$ cat src/rtl/pixel_priority_sequencer_pkg.sv
// pe_pkg: shared types and constants for the per-pixel layer priority sequencer.
`default_nettype none

package pe_pkg;

  typedef struct packed {
    logic [1:0]  prio;
    logic [2:0]  layer_id;
    logic [14:0] color;
  } pe_word_t;

  localparam logic [2:0] LAYER_OBJ      = 3'd4;
  localparam logic [2:0] LAYER_BACKDROP = 3'd5;
  localparam logic [1:0] BACKDROP_PRIO  = 2'b11;

  typedef enum logic [1:0] {
    IDLE = 2'd0,
    SCAN = 2'd1,
    DONE = 2'd2
  } pe_state_t;

  // OBJ first so it wins priority ties against every background.
  localparam logic [2:0] SCAN_ORDER [5] = '{3'd4, 3'd0, 3'd1, 3'd2, 3'd3};

  function automatic pe_word_t backdrop_word(input logic [14:0] color);
    backdrop_word = '{prio: BACKDROP_PRIO, layer_id: LAYER_BACKDROP, color: color};
  endfunction

endpackage

`default_nettype wire

$ cat src/rtl/pixel_priority_sequencer_beats.sv
// pe_candidate_beats: decides whether a candidate displaces an incumbent word.
`default_nettype none

module pe_candidate_beats
  import pe_pkg::*;
#(
  parameter int PRIO_W = 2
) (
  input  pe_word_t cand,
  input  logic     cand_eligible,
  input  pe_word_t inc,
  input  logic     inc_is_backdrop,
  output logic     beats
);

  logic [PRIO_W-1:0] cand_prio;
  logic [PRIO_W-1:0] inc_prio;

  assign cand_prio = cand.prio;
  assign inc_prio  = inc.prio;

  // Strict less-than: equal priority keeps the earlier-scanned incumbent.
  assign beats = cand_eligible && (inc_is_backdrop || (cand_prio < inc_prio));

endmodule

`default_nettype wire

$ cat src/rtl/pixel_priority_sequencer.sv
// pixel_priority_sequencer: scans five layer candidates one per cycle and
// emits the top and runner-up words, falling back to the backdrop colour.
`default_nettype none

module pixel_priority_sequencer
  import pe_pkg::*;
#(
  parameter int NUM_LAYERS = 5,
  parameter int PRIO_W     = 2
) (
  input  logic                     clock,
  input  logic                     reset,
  input  logic                     in_valid,
  output logic                     in_ready,
  input  logic [NUM_LAYERS*20-1:0] layer_words,
  input  logic [NUM_LAYERS-1:0]    layer_opaque,
  input  logic [NUM_LAYERS-1:0]    mask,
  input  logic [14:0]              backdrop,
  output logic                     out_valid,
  input  logic                     out_ready,
  output logic [19:0]              top_word,
  output logic [19:0]              second_word
);

  pe_state_t                 state;
  logic [2:0]                idx;
  logic [NUM_LAYERS*20-1:0]  words_r;
  logic [NUM_LAYERS-1:0]     elig_r;
  pe_word_t                  top_r;
  pe_word_t                  second_r;
  logic                      top_is_bd;
  logic                      second_is_bd;

  logic [2:0]  slot;
  pe_word_t    cand;
  logic        cand_elig;
  logic        beats_top;
  logic        beats_second;

  assign slot      = SCAN_ORDER[idx];
  assign cand      = pe_word_t'(words_r[int'(slot)*20 +: 20]);
  assign cand_elig = elig_r[slot];

  pe_candidate_beats #(.PRIO_W(PRIO_W)) u_vs_top (
    .cand            (cand),
    .cand_eligible   (cand_elig),
    .inc             (top_r),
    .inc_is_backdrop (top_is_bd),
    .beats           (beats_top)
  );

  pe_candidate_beats #(.PRIO_W(PRIO_W)) u_vs_second (
    .cand            (cand),
    .cand_eligible   (cand_elig),
    .inc             (second_r),
    .inc_is_backdrop (second_is_bd),
    .beats           (beats_second)
  );

  always_ff @(posedge clock or posedge reset) begin
    if (reset) begin
      state        <= IDLE;
      idx          <= 3'd0;
      in_ready     <= 1'b0;
      out_valid    <= 1'b0;
      words_r      <= '0;
      elig_r       <= '0;
      top_r        <= '0;
      second_r     <= '0;
      top_is_bd    <= 1'b0;
      second_is_bd <= 1'b0;
    end else begin
      case (state)
        IDLE: begin
          if (in_valid && in_ready) begin
            words_r      <= layer_words;
            elig_r       <= layer_opaque & mask;
            top_r        <= backdrop_word(backdrop);
            second_r     <= backdrop_word(backdrop);
            top_is_bd    <= 1'b1;
            second_is_bd <= 1'b1;
            idx          <= 3'd0;
            in_ready     <= 1'b0;
            state        <= SCAN;
          end else begin
            in_ready <= 1'b1;
          end
        end
        SCAN: begin
          if (beats_top) begin
            second_r     <= top_r;
            second_is_bd <= top_is_bd;
            top_r        <= cand;
            top_is_bd    <= 1'b0;
          end else if (beats_second) begin
            second_r     <= cand;
            second_is_bd <= 1'b0;
          end
          if (idx == 3'(NUM_LAYERS - 1)) begin
            out_valid <= 1'b1;
            state     <= DONE;
          end else begin
            idx <= idx + 3'd1;
          end
        end
        DONE: begin
          if (out_ready) begin
            out_valid <= 1'b0;
            in_ready  <= 1'b1;
            state     <= IDLE;
          end
        end
        default: state <= IDLE;
      endcase
    end
  end

  assign top_word    = top_r;
  assign second_word = second_r;

endmodule

`default_nettype wire

$ cat config.mk
export PLATFORM = asap7
export DESIGN_NAME = pixel_priority_sequencer
export DESIGN_NICKNAME = d
export VERILOG_FILES = /design/src/rtl/pixel_priority_sequencer_pkg.sv /design/src/rtl/pixel_priority_sequencer_beats.sv /design/src/rtl/pixel_priority_sequencer.sv
export SDC_FILE = /design/constraint.sdc
export NUM_CORES = 1
export LEC_CHECK = 0
export BUFFER_PORTS_ARGS = -buffer_cell BUFx2_ASAP7_75t_R
export CORE_MARGIN = 0.5
export CORE_UTILIZATION = 55
export CORNER = BC
export CTS_CLUSTER_SIZE = 24
export DETAILED_ROUTE_END_ITERATION = 8
export GPL_ROUTABILITY_DRIVEN = 0
export PLACE_DENSITY = 0.81
export SETUP_SLACK_MARGIN = 2.0
export SLEW_MARGIN = 20
export SYNTH_ARGS = -nofsm -noshare
export SYNTH_HDL_FRONTEND = slang
export SYNTH_SLANG_ARGS = --single-unit
$ cat constraint.sdc
# times in ps, capacitances in fF
create_clock -name clock -period 1100 [get_ports clock]
set_input_delay 220 -clock clock [delete_from_list [all_inputs] [get_ports clock]]
set_output_delay 220 -clock clock [all_outputs]
set_load 1 [all_outputs]
==> results by group, run 1 <==
Run status
  – Run status: completed

GRT
  – Global-route total usage across every layer: 11.64%
  – Vias in the first global route: 7811
  – Pin count of the biggest net entering global routing: 139
  – Overall overflow remaining after global route: 0
  – Global-route wire length before repair: 3684 µm

Logic synthesis
  – Number of cells produced by synthesis: 781
  – Leading cell types by total area after synthesis: DFFASRHQNx1 (50%), OA21x2 (14%), NAND2x1 (8.9%)
  – Yosys cell types: 34
  – Number of synthesized register bits: 154
  – Primary FF master, synth: DFFASRHQNx1
  – Per-instance average area after synthesis: 0.1502 µm²
  – Summed instance area of the synthesized netlist: 117.3 µm²
  – Sequential fraction of the synthesis area: 49.75%
  – Async set-reset flop share out of synthesis: 100.0%
  – Area share of the leading cell type in the synthesized netlist: 49.75%
  – Yosys warning total: 1
  – Largest area contributor in the synthesized netlist: DFFASRHQNx1

CTS
  – CTS tree: done
  – CTS sink cnt: 154
  – # resized after CTS: 0
  – Clk Latency, worst-skew pair: 62 ps
  – Bufs on Longest Clock Path: 2
  – Htree depth: 4
  – Buffer count from post-CTS setup fixing: 0
  – Clock transition at the register clock pins on the worst setup and hold paths after CTS: 12 ps
  – Library cell used as clock root buffer: BUFx4
  – Number of buffers inserted by hold repair at cts: 0
  – TritonCTS buffer count: 17

Die
  – Floorplan die area: 243.5 µm²
  – Vert. Die Dim: 15.61 µm
  – # rows: 53
  – Horiz. Die Dim: 15.61 µm
  – Placeable core region: 207.9 µm²
  – Initial core utilization: 56.45%
  – Top-level I/O count: 171

Power and ir drop
  – VDD IR max: 3.285 mV
  – Standby leakage power: 0.06915 µW
  – Cell Pwr Density: 10050 nW/µm²

Timing
  – Clock Skews: 4.207 ps
  – Relative max-transition margin: 30.06%
  – Final period utilization: 44.34%
  – Post-layout minimum cycle time: 487.8 ps
  – Worst Max-Slew Pin Slew: 223.8 ps
  – Count of final max-slew check failures: 0
  – Final Hold Fails: 0
  – Setup repair after global routing missed its margin: no
  – Count of endpoints failing setup in the final report: 0
  – Fmax: 2050 MHz
  – Hold slack final: 38.56 ps
  – Sum of negative setup slack: 0 ps

Routing
  – M3 WL post-DR: 1092 µm
  – Wire per inst: 1.954 µm
  – Post-route DRC violation count: 0
  – DR vias/cell: 6.957
  – Routed wl M4: 267 µm
  – 1st-pass router iterations: 4
  – Initial DRC Count: 241
  – Routed length on M2: 884 µm
  – Number of routed nets with antenna violations: 0
  – Wirelength, routed: 2325 µm
  – Via count of the routed design: 8279

Finish
  – Ratio of cells with drive above 1 in the final layout: 40.22%
  – Area added between synthesis and finish: 20.32%
  – Final core utilization: 67.92%
  – Count of filler cells inserted in the layout: 1116
  – Area used by multi-input combinational logic: 50.68 µm²
  – Nets@finish: 1200
  – Flip-flop and latch area: 58.38 µm²
  – Diodes inserted: 0

Worst setup path
  – Peak per-stage delay on the critical path: 73 ps
  – Worst setup EP type: flip-flop
  – Most frequent cell on the critical path: BUFx16f
  – Highest-delay cell along the critical path: BUFx3
  – CP Data Arrival Time: 531 ps
  – Minimum setup slack among reg-to-reg paths: 655 ps
  – Startpoint-to-endpoint class of the critical path: input port to flip-flop
  – Critical-path cell list: BUFx2 -> INVx1 -> OR4x2 -> BUFx6f -> BUFx16f -> BUFx16f -> BUFx3 -> NAND2x1 -> OA21x2
  – Startpoint type of the worst setup path: input port
  – Required time worst endpoint: 1143 ps
  – Max FO, Critical Path: 73

Flow run
  – Reported max-cap violation count: 0

Placement
  – # port buffers: 170
  – HPWL Detailed: 1620 µm

Hold path
  – Path category of the worst min-delay check: flip-flop to flip-flop
## where the power goes
group	switching (µW)	total (µW)	internal (µW)	leakage [µW]
clock network	84.2	200	116	0.00470
logic	354	752	398	0.0457
registers	88.4	466	378	0.0188
total	527	1420	892	0.0691
## synthesized netlist by cell type, types with 10 or more instances
cell type,number
AND2x2,24
AND3x1,21
AO21x1,51
AO221x1,20
AO22x1,10
BUFx2,43
DFFASRHQNx1,154
INVx1,71
NAND2x1,120
OA211x2,16
OA21x2,163
OAI22x1,16
## kinds of logic (layout without fill, tap and decap cells)
family | Yosys count | after routing | share of synthesized area, %
AOI/OAI and AO/OA | 298 | 298 | 27.97
buffers and inverters | 130 | 280 | 7.033
DFF | 154 | 154 | 49.75
other | 1 | 154 | 0.03728
and+or+nand+nor | 198 | 198 | 15.21
## worst paths after layout
| kind | start | to | depth (start not counted) |
|---|---|---|---|
| max in group asynchronous | reset | top_word[18]$_DFFE_PP0P_ | 5 |
| min in group asynchronous | reset | second_word[9]$_DFFE_PP0P_ | 3 |
| worst min-delay path | out_valid$_DFFE_PP0P_ | out_valid$_DFFE_PP0P_ | 1 |
| worst max-delay path | in_valid | words_r[26]$_DFFE_PP0P_ | 9 |
| worst max register to register | idx[2]$_DFFE_PP0P_ | second_word[15]$_DFFE_PP0P_ | 6 |
| worst min register to register | out_valid$_DFFE_PP0P_ | out_valid$_DFFE_PP0P_ | 1 |
## final cells by class
| type | count | area share, % |
|---|---|---|
| clock buffers | 24 | 3.160 |
| clock inverters | 8 | 0.4957 |
| inverters | 71 | 2.220 |
| multi-input cells | 496 | 35.90 |
| flip-flops and latches | 154 | 41.35 |
| well taps | 106 | 2.189 |
| tie cells | 154 | 4.771 |
| repair buffers | 177 | 9.914 |
## layer usage
layer  vias up  global-route usage, %  share of wire [%]
M6           0                      0                  0
M2        4540                  30.21                 38
M3         550                  21.84                 47
M1        3086                      -                  -
M5           0                  3.242                3.4
M7           -                      0                  0
M4         103                  2.579                 11
## state kept, by name, indices dropped and copies added (netlist names)
signal,flops
top_is_bd,1
out_valid,1
state,2
second_is_bd,1
words_r,100
idx,3
elig_r,5
in_ready,1
second_word,20
top_word,20
## layout by cell type (no fill, tap or decap), types with 2 or more instances in the layout
master / n
OAI22x1: 16
OR2x2: 9
OR4x1: 3
INVx1: 70
OA21x2: 163
OA31x2: 4
INVx5: 3
INVx4: 2
AND4x1: 2
AO221x1: 20
OA211x2: 16
NOR2x1: 2
OA22x2: 2
AO21x1: 51
TIEHIx1: 154
OAI21x1: 8
AND3x1: 21
AO22x1: 10
AOI21x1: 5
OR3x1: 9
BUFx3: 2
BUFx16f: 4
BUFx2: 173
INVx3: 4
NAND2x1: 120
AND2x2: 24
BUFx10: 16
NOR3x1: 2
DFFASRHQNx1: 154
AO211x2: 2
BUFx12: 3
## critical path: cells and delay by family
kind / cells / cell delay [ps]
and+or+nand+nor: 2 / 57
buffers and inverters: 6 / 160
AOI/OAI and AO/OA: 1 / 19
## per-stage QoR
step / std cells / setup slack, ps / area [µm²] / power, µW
finish: 1190 / 612.2 / 141.2 / 1419
global route: 1190 / 625.5 / 141.2 / 1465
CTS: 1186 / 654.5 / 139.9 / 1415
detailed placement: 1154 / 593.1 / 134.7 / 1217
global placement: 1154 / 584.2 / 134.7 / 1208
floorplan: 934 / 591.3 / 124.0 / 1153
(Power assumes the default switching activity.)
==> run 2: changes to the inputs <==
CORE_UTILIZATION = 51   (was 55)
PLACE_DENSITY = 0.79   (was 0.81)
clock period = 431 ps   (was 1100 ps; I/O delays follow)
==> results by group, run 2 (synthesis results as in run 1) <==
Run status
  – Run status: completed

Power and ir drop
  – Combinational fraction of design power: 53.5% (+0.5 points)
  – Switching Share: 37.26% (+0.15 points)
  – Clock share of power: 14.1% (about the same)
  – VDD IR max: 8.653 mV (+160%)
  – Cell internal pwr: 2266 µW (+150%)
  – Switching pwr: 1346 µW (+160%)
  – Cell Pwr Density: 25630 nW/µm² (+160%)
  – Standby leakage power: 0.06812 µW (-1.5%)
  – Proportion of power drawn by flip-flops and latches: 32.5% (-0.4 points)

Finish
  – Highest-count cells in the layout ignoring fill and taps: BUFx2 (172), OA21x2 (163), DFFASRHQNx1 (154), TIEHIx1 (154), NAND2x1 (120)
  – Area added between synthesis and finish: 20.09%
  – Flip-flop and latch area: 58.38 µm² (unchanged)
  – Area of all placed cells without fillers: 140.9 µm² (-0.19%)
  – Diodes inserted: 0 (unchanged)
  – Nets@finish: 1205 (+0.42%)
  – Commonest non-fill, non-tap cell in the layout: BUFx2
  – Ratio of cells with drive above 1 in the final layout: 40.44% (+0.22 points)
  – Largest register by flop count: words_r
  – Final core utilization: 61.64% (-6.3 points)
  – Area used by multi-input combinational logic: 50.68 µm² (unchanged)
  – Count of filler cells inserted in the layout: 1252 (+12%)
  – Flip-flop count of the largest register, all copies and words added: 100 (unchanged)

Die
  – Initial core utilization: 51.33% (-5.1 points)
  – Horiz. Die Dim: 16.17 µm (+3.6%)
  – Placeable core region: 228.6 µm² (+10%)
  – Floorplan die area: 261.4 µm² (+7.3%)
  – Vert. Die Dim: 16.17 µm (+3.6%)
  – # rows: 56 (+5.7%)
  – Top-level I/O count: 171 (unchanged)

CTS
  – Buffer count from post-CTS setup fixing: 0 (unchanged)
  – # resized after CTS: 0 (unchanged)
  – Clock transition at the register clock pins on the worst setup and hold paths after CTS: 14 ps (+2 ps)
  – TritonCTS buffer count: 17 (unchanged)
  – Htree depth: 4 (unchanged)
  – CTS sink cnt: 154 (unchanged)
  – Number of buffers inserted by hold repair at cts: 0 (unchanged)
  – Bufs on Longest Clock Path: 2 (unchanged)
  – Clk Latency, worst-skew pair: 63 ps (about the same)
  – Library cell used as clock root buffer: BUFx4
  – CTS tree: done

Placement
  – Area post-placement: 135.8 µm² (+0.80%)
  – HPWL Detailed: 1724 µm (+6.4%)
  – # port buffers: 170 (unchanged)

Routing
  – Post-route DRC violation count: 0 (unchanged)
  – M3 WL post-DR: 1112 µm (+1.8%)
  – Wire per inst: 1.958 µm (+0.19%)
  – Routed wl M4: 262 µm (-1.9%)
  – DR vias/cell: 6.826 (-1.9%)
  – Routed length on M2: 906 µm (+2.5%)
  – Wirelength, routed: 2349 µm (+1.0%)
  – Initial DRC Count: 267 (+11%)
  – 1st-pass router iterations: 4 (unchanged)
  – Via count of the routed design: 8191 (-1.1%)
  – Number of routed nets with antenna violations: 0 (unchanged)

Timing
  – Count of final max-slew check failures: 0 (unchanged)
  – Count of endpoints failing setup in the final report: 0 (unchanged)
  – Sum of negative setup slack: 0 ps (unchanged)
  – Setup repair after global routing missed its margin: no
  – Fmax: 2898 MHz
  – Final period utilization: 80.06%
  – Relative max-transition margin: 27.11% (-3.0 points)
  – Final Hold Fails: 0 (unchanged)
  – Worst Max-Slew Pin Slew: 233.3 ps (+9.457 ps)
  – Clock Skews: 3.969 ps (-0.2385 ps)
  – Post-layout minimum cycle time: 345.1 ps

Worst setup path
  – Minimum setup slack among reg-to-reg paths: 86 ps (-570 ps)
  – Highest-delay cell along the critical path: DFFASRHQNx1
  – Worst setup EP type: flip-flop
  – Critical-path cell list: INVx1 -> BUFx3 -> AND2x2 -> OR3x2 -> OA31x2 -> NAND2x2 -> OA22x2
  – CP Data Arrival Time: 392 ps (-139 ps)
  – Startpoint-to-endpoint class of the critical path: flip-flop to flip-flop
  – Required time worst endpoint: 478 ps (-666 ps)
  – Max FO, Critical Path: 21 (-71%)
  – Peak per-stage delay on the critical path: 74 ps (about the same)
  – Startpoint type of the worst setup path: flip-flop

Hold path
  – Path category of the worst min-delay check: input port to asynchronous set/reset pin

GRT
  – Pin count of the biggest net entering global routing: 71 (-49%)
  – Overall overflow remaining after global route: 0 (unchanged)
  – Vias in the first global route: 7535 (-3.5%)
  – Global-route total usage across every layer: 11.10% (-0.54 points)
  – Global-route wire length before repair: 3726 µm (+1.1%)

Flow run
  – Reported max-cap violation count: 0 (unchanged)
run 2: changes by cell type in the layout (fill, tap and decap cells not counted), sizes merged:
| cell | change |
|---|---|
| BUF | +4 |
run 2: final timing paths:
| path | end | startpoint | cells past startpoint |
|---|---|---|---|
| max | second_word[15]$_DFFE_PP0P_ | idx[2]$_DFFE_PP0P_ | 7 |
| min | top_word[9]$_DFFE_PP0P_ | reset | 2 |
| max reg2reg | second_word[15]$_DFFE_PP0P_ | idx[2]$_DFFE_PP0P_ | 7 |
| min reg2reg | second_word[2]$_DFFE_PP0P_ | second_word[2]$_DFFE_PP0P_ | 1 |
| max in group asynchronous | words_r[43]$_DFFE_PP0P_ | reset | 3 |
| min in group clock | words_r[69]$_DFFE_PP0P_ | layer_words[69] | 2 |
run 2: layout make-up:
cell class,instances,area share (%)
sequential,154,41.43
inverter,71,2.225
timing repair buffer,182,9.664
clock buffer,23,3.114
clock inverter,8,0.5070
multi-input combinational,496,35.96
tap,112,2.318
tie,154,4.780
run 2: power groups by stage:
stage	registers (µW)	clock network [µW]	logic, µW
6_report	1170	508	1930
5_1_grt	1190	531	2020
4_1_cts	1170	513	1930
3_5_place_dp	1180	0	1920
3_3_place_gp	1180	0	1900
2_1_floorplan	1150	0	1790
run 2: worst max-delay path, delay by kind of cell (launching register included):
kind | cells | cell delay (ps)
compound gates | 2 | 69
buf+inv | 2 | 70
flops | 1 | 74
simple gates | 3 | 107
run 2: stage by stage:
stage	cells	hold slack, ps	setup slack [ps]	total power [µW]
2_1_floorplan	934	36.90	56.11	2943
3_3_place_gp	1169	38.47	98.58	3085
3_5_place_dp	1169	38.35	94.62	3107
4_1_cts	1200	34.71	91.96	3611
5_1_grt	1200	32.24	75.09	3736
6_report	1200	32.12	85.93	3612
run 2: routing by layer:
metal	vias up	part of all wire (%)	track usage (%)
M7	-	0	0
M6	0	0	0
M5	0	2.9	2.772
M4	93	11	3.262
M3	529	47	20.92
M2	4474	39	28.24
M1	3095	-	-
==> run 3: changes to the inputs <==
ABC_AREA = 1   (was default)
CORE_UTILIZATION = 52   (was 51)
PLACE_DENSITY = 0.8   (was 0.79)
clock period = 285 ps   (was 431 ps; I/O delays follow)
==> results by group, run 3 <==
Run status
  – Run status: completed

Routing
  – Wire per inst: 1.905 µm (-2.7%)
  – Initial DRC Count: 190 (-29%)
  – Post-route DRC violation count: 0 (unchanged)
  – Via count of the routed design: 8809 (+7.5%)
  – DR vias/cell: 6.771 (-0.80%)
  – Wirelength, routed: 2478 µm (+5.5%)
  – 1st-pass router iterations: 3 (-1)
  – Number of routed nets with antenna violations: 0 (unchanged)

Logic synthesis
  – Largest area contributor in the synthesized netlist: DFFASRHQNx1
  – Primary FF master, synth: DFFASRHQNx1
  – Yosys warning total: 1 (unchanged)
  – Number of synthesized register bits: 154 (unchanged)
  – Number of cells produced by synthesis: 859 (+10%)
  – Largest family of logic cells by synthesized area: compound AO/OA/AOI/OAI gates
  – Async set-reset flop share out of synthesis: 100.0% (unchanged)
  – Per-instance average area after synthesis: 0.1421 µm² (-5.4%)
  – Adder and majority gate portion of the synthesized area: 0% (unchanged)
  – XOR/XNOR share of the synthesized area: 0% (unchanged)
  – Sequential fraction of the synthesis area: 47.83% (-1.9 points)
  – Area fraction in and, or, nand and nor cells after synthesis: 21.11% (+5.9 points)
  – Area share of the leading cell type in the synthesized netlist: 47.83% (-1.9 points)
  – Yosys cell types: 24 (-29%)
  – Most common cell in the synthesized netlist: AO21x1
  – Leading cell types by total area after synthesis: DFFASRHQNx1 (48%), AO21x1 (15%), NOR2x1 (11%)
  – Summed instance area of the synthesized netlist: 122.0 µm² (+4.0%)
  – Ranking of synthesized cells by instance count: AO21x1 (212), DFFASRHQNx1 (154), NOR2x1 (149), INVx1 (70), OAI21x1 (50)
  – Fraction of the mapped netlist area in compound gates: 24.41% (-3.6 points)

Finish
  – Area of all placed cells without fillers: 148.3 µm² (+5.3%)
  – Final core utilization: 64.43% (+2.8 points)
  – Nets@finish: 1306 (+8.4%)
  – Commonest non-fill, non-tap cell in the layout: AO21x1
  – Largest register by flop count: words_r
  – Diodes inserted: 0 (unchanged)
  – Ratio of cells with drive above 1 in the final layout: 23.30% (-17 points)
  – Area added between synthesis and finish: 21.54%
  – Flip-flop count of the largest register, all copies and words added: 100 (unchanged)
  – Final cell count without fillers: 1301 (+8.4%)
  – Highest-count cells in the layout ignoring fill and taps: AO21x1 (212), BUFx2 (175), DFFASRHQNx1 (154), TIEHIx1 (154), NOR2x1 (149)

CTS
  – Bufs on Longest Clock Path: 2 (unchanged)
  – Clk Latency, worst-skew pair: 65 ps (+2 ps)
  – CTS sink cnt: 154 (unchanged)
  – Clock transition at the register clock pins on the worst setup and hold paths after CTS: 12 ps (-2 ps)
  – TritonCTS buffer count: 17 (unchanged)
  – Library cell used as clock root buffer: BUFx4
  – CTS tree: done
  – Htree depth: 4 (unchanged)

Die
  – Top-level I/O count: 171 (unchanged)
  – # rows: 56 (unchanged)
  – Initial core utilization: 53.01% (+1.7 points)
  – Placeable core region: 230.2 µm² (+0.71%)
  – Floorplan die area: 266.3 µm² (+1.9%)
  – Horiz. Die Dim: 16.32 µm (+0.94%)
  – Vert. Die Dim: 16.32 µm (+0.94%)

Timing
  – Final period utilization: 97.99% (+18 points)
  – Fmax: 3581 MHz (+24%)
  – Count of final max-slew check failures: 0 (unchanged)
  – Final Hold Fails: 0 (unchanged)
  – Relative max-transition margin: 56.00% (+29 points)
  – Count of endpoints failing setup in the final report: 0 (unchanged)
  – Sum of negative setup slack: 0 ps (unchanged)
  – Setup repair after global routing missed its margin: no
  – Worst Max-Slew Pin Slew: 140.8 ps (-92.45 ps)
  – Clock Skews: 7.025 ps (+3.056 ps)
  – Post-layout minimum cycle time: 279.3 ps (-65.79 ps)

Power and ir drop
  – VDD IR max: 14.18 mV (+64%)
  – Switching pwr: 2508 µW (+86%)
  – Switching Share: 43.73% (+6.5 points)
  – Proportion of power drawn by flip-flops and latches: 29.6% (-2.9 points)
  – Clock share of power: 13.0% (-1.1 points)
  – Standby leakage power: 0.06887 µW (+1.1%)
  – Cell internal pwr: 3226 µW (+42%)
  – Combinational fraction of design power: 57.5% (+4.0 points)
  – Cell Pwr Density: 38660 nW/µm² (+51%)

Worst setup path
  – Max FO, Critical Path: 39 (+86%)
  – Crit Reg-Reg Endpoint: top_word[5]$_DFFE_PP0P_
  – Worst setup EP type: flip-flop
  – Startpoint type of the worst setup path: flip-flop
  – Minimum setup slack among reg-to-reg paths: 6 ps (-80 ps)
  – Origin of the critical flop-to-flop path: idx[2]$_DFFE_PP0P_
  – CP Data Arrival Time: 335 ps (-56 ps)
  – Required time worst endpoint: 341 ps (-136 ps)
  – Startpoint-to-endpoint class of the critical path: flip-flop to flip-flop
  – Cell count of the worst reg-to-reg path: 10 (+3)

Hold path
  – End point of the worst hold path: words_r[55]$_DFFE_PP0P_
  – Source of the worst hold timing path: layer_words[55]
  – Path category of the worst min-delay check: input port to flip-flop
  – WHS Path Cells: 2

GRT
  – Vias in the first global route: 7984 (+6.0%)
  – Pin count of the biggest net entering global routing: 75 (+5.6%)
  – Overall overflow remaining after global route: 0 (unchanged)
  – Global-route total usage across every layer: 11.54% (+0.44 points)
  – Global-route wire length before repair: 3914 µm (+5.0%)

Flow run
  – Reported max-cap violation count: 0 (unchanged)

Placement
  – Area post-placement: 142.8 µm² (+5.1%)
  – HPWL Detailed: 1851 µm (+7.4%)
  – # port buffers: 170 (unchanged)
  – Count of placed standard cells including taps: 1264 (+8.1%)
==> run 3: cell count changes in the layout (fill, tap and decap cells not counted), sizes merged, moves of 20 or more <==
cell and change:
AO21 +171, AO221 -20, AOI21 +28, BUF +21
NAND2 -79, NAND3 +35, NOR2 +147, OA21 -162
OAI21 +42
==> run 3: per-stage QoR <==
step           hold WS, ps  setup slack [ps]  power, µW
2_1_floorplan        38.01             26.87       4532
3_3_place_gp         39.91             7.611       4921
3_5_place_dp         38.85            0.9565       4963
4_1_cts              4.929             2.513       5706
5_1_grt             0.1146             4.882       5935
6_report             4.386             5.725       5734
==> run 3: final cells by class <==
class	instances	area, µm²
clock buffer	22	4.155
clock inverter	9	0.7727
tap	112	3.266
inverter	74	3.324
fill	1210	81.91
tie	154	6.736
sequential	154	58.38
multi-input combinational	572	55.68
timing repair buffer	204	16.02
==> run 3: power by group through the flow <==
stage / Sequential (µW) / Clock (µW) / Combinational (µW)
2_1_floorplan: 1670 / 0 / 2860
3_3_place_gp: 1710 / 0 / 3210
3_5_place_dp: 1720 / 0 / 3250
4_1_cts: 1700 / 749 / 3250
5_1_grt: 1720 / 775 / 3440
6_report: 1700 / 743 / 3300
==> run 3: layer usage <==
metal  GRT usage [%]  wire length, µm  vias up
M7                 0                0        -
M6                 0                0        0
M5             3.179               85        0
M4             2.509              288       94
M3             21.45             1151      654
M2             30.18              952     4762
M1                 -                -     3299
==> run 3: critical path, stage by stage (launching register included) <==
cell and delay [ps]:
DFFASRHQNx1 62, OAI21x1 30, AO21x1 22, AO21x1 18, AOI21x1 13, AND2x2 22, INVx2 10, OAI21x1 16
BUFx6f 25, NOR2x1 14, AO21x2 20
==> run 3: kinds of logic (layout without fill, tap and decap cells) <==
kind of cell | count (synthesis) | after routing
AOI/OAI and AO/OA | 309 | 309
buffers and inverters | 132 | 309
other | 1 | 154
DFF | 154 | 154
and+or+nand+nor | 263 | 263
==> run 3: how the worst max path moves through the flow <==
| stage | startpoint | endpoint | slack [ps] | cells after the start |
|---|---|---|---|---|
| after global routing | idx[0]$_DFFE_PP0P_ | second_word[14]$_DFFE_PP0P_ | 5 | 14 |
| after global placement | idx[1]$_DFFE_PP0P_ | second_word[4]$_DFFE_PP0P_ | 8 | 12 |
| after CTS | idx[1]$_DFFE_PP0P_ | second_word[5]$_DFFE_PP0P_ | 3 | 12 |
| after floorplan | idx[0]$_DFFE_PP0P_ | top_word[0]$_DFFE_PP0P_ | 27 | 12 |
| after detailed placement | idx[1]$_DFFE_PP0P_ | second_word[5]$_DFFE_PP0P_ | 1 | 12 |
| final | idx[2]$_DFFE_PP0P_ | top_word[5]$_DFFE_PP0P_ | 6 | 10 |
==> run 3: repair_timing <==
action                                  4_1_cts  5_1_grt
hold endpoints to repair                      0        3
endpoints found under the setup margin       17       30
setup buffers                                 0        3
hold buffers                                  0        3
pin swaps                                     1        1
gates resized for setup                       0        1
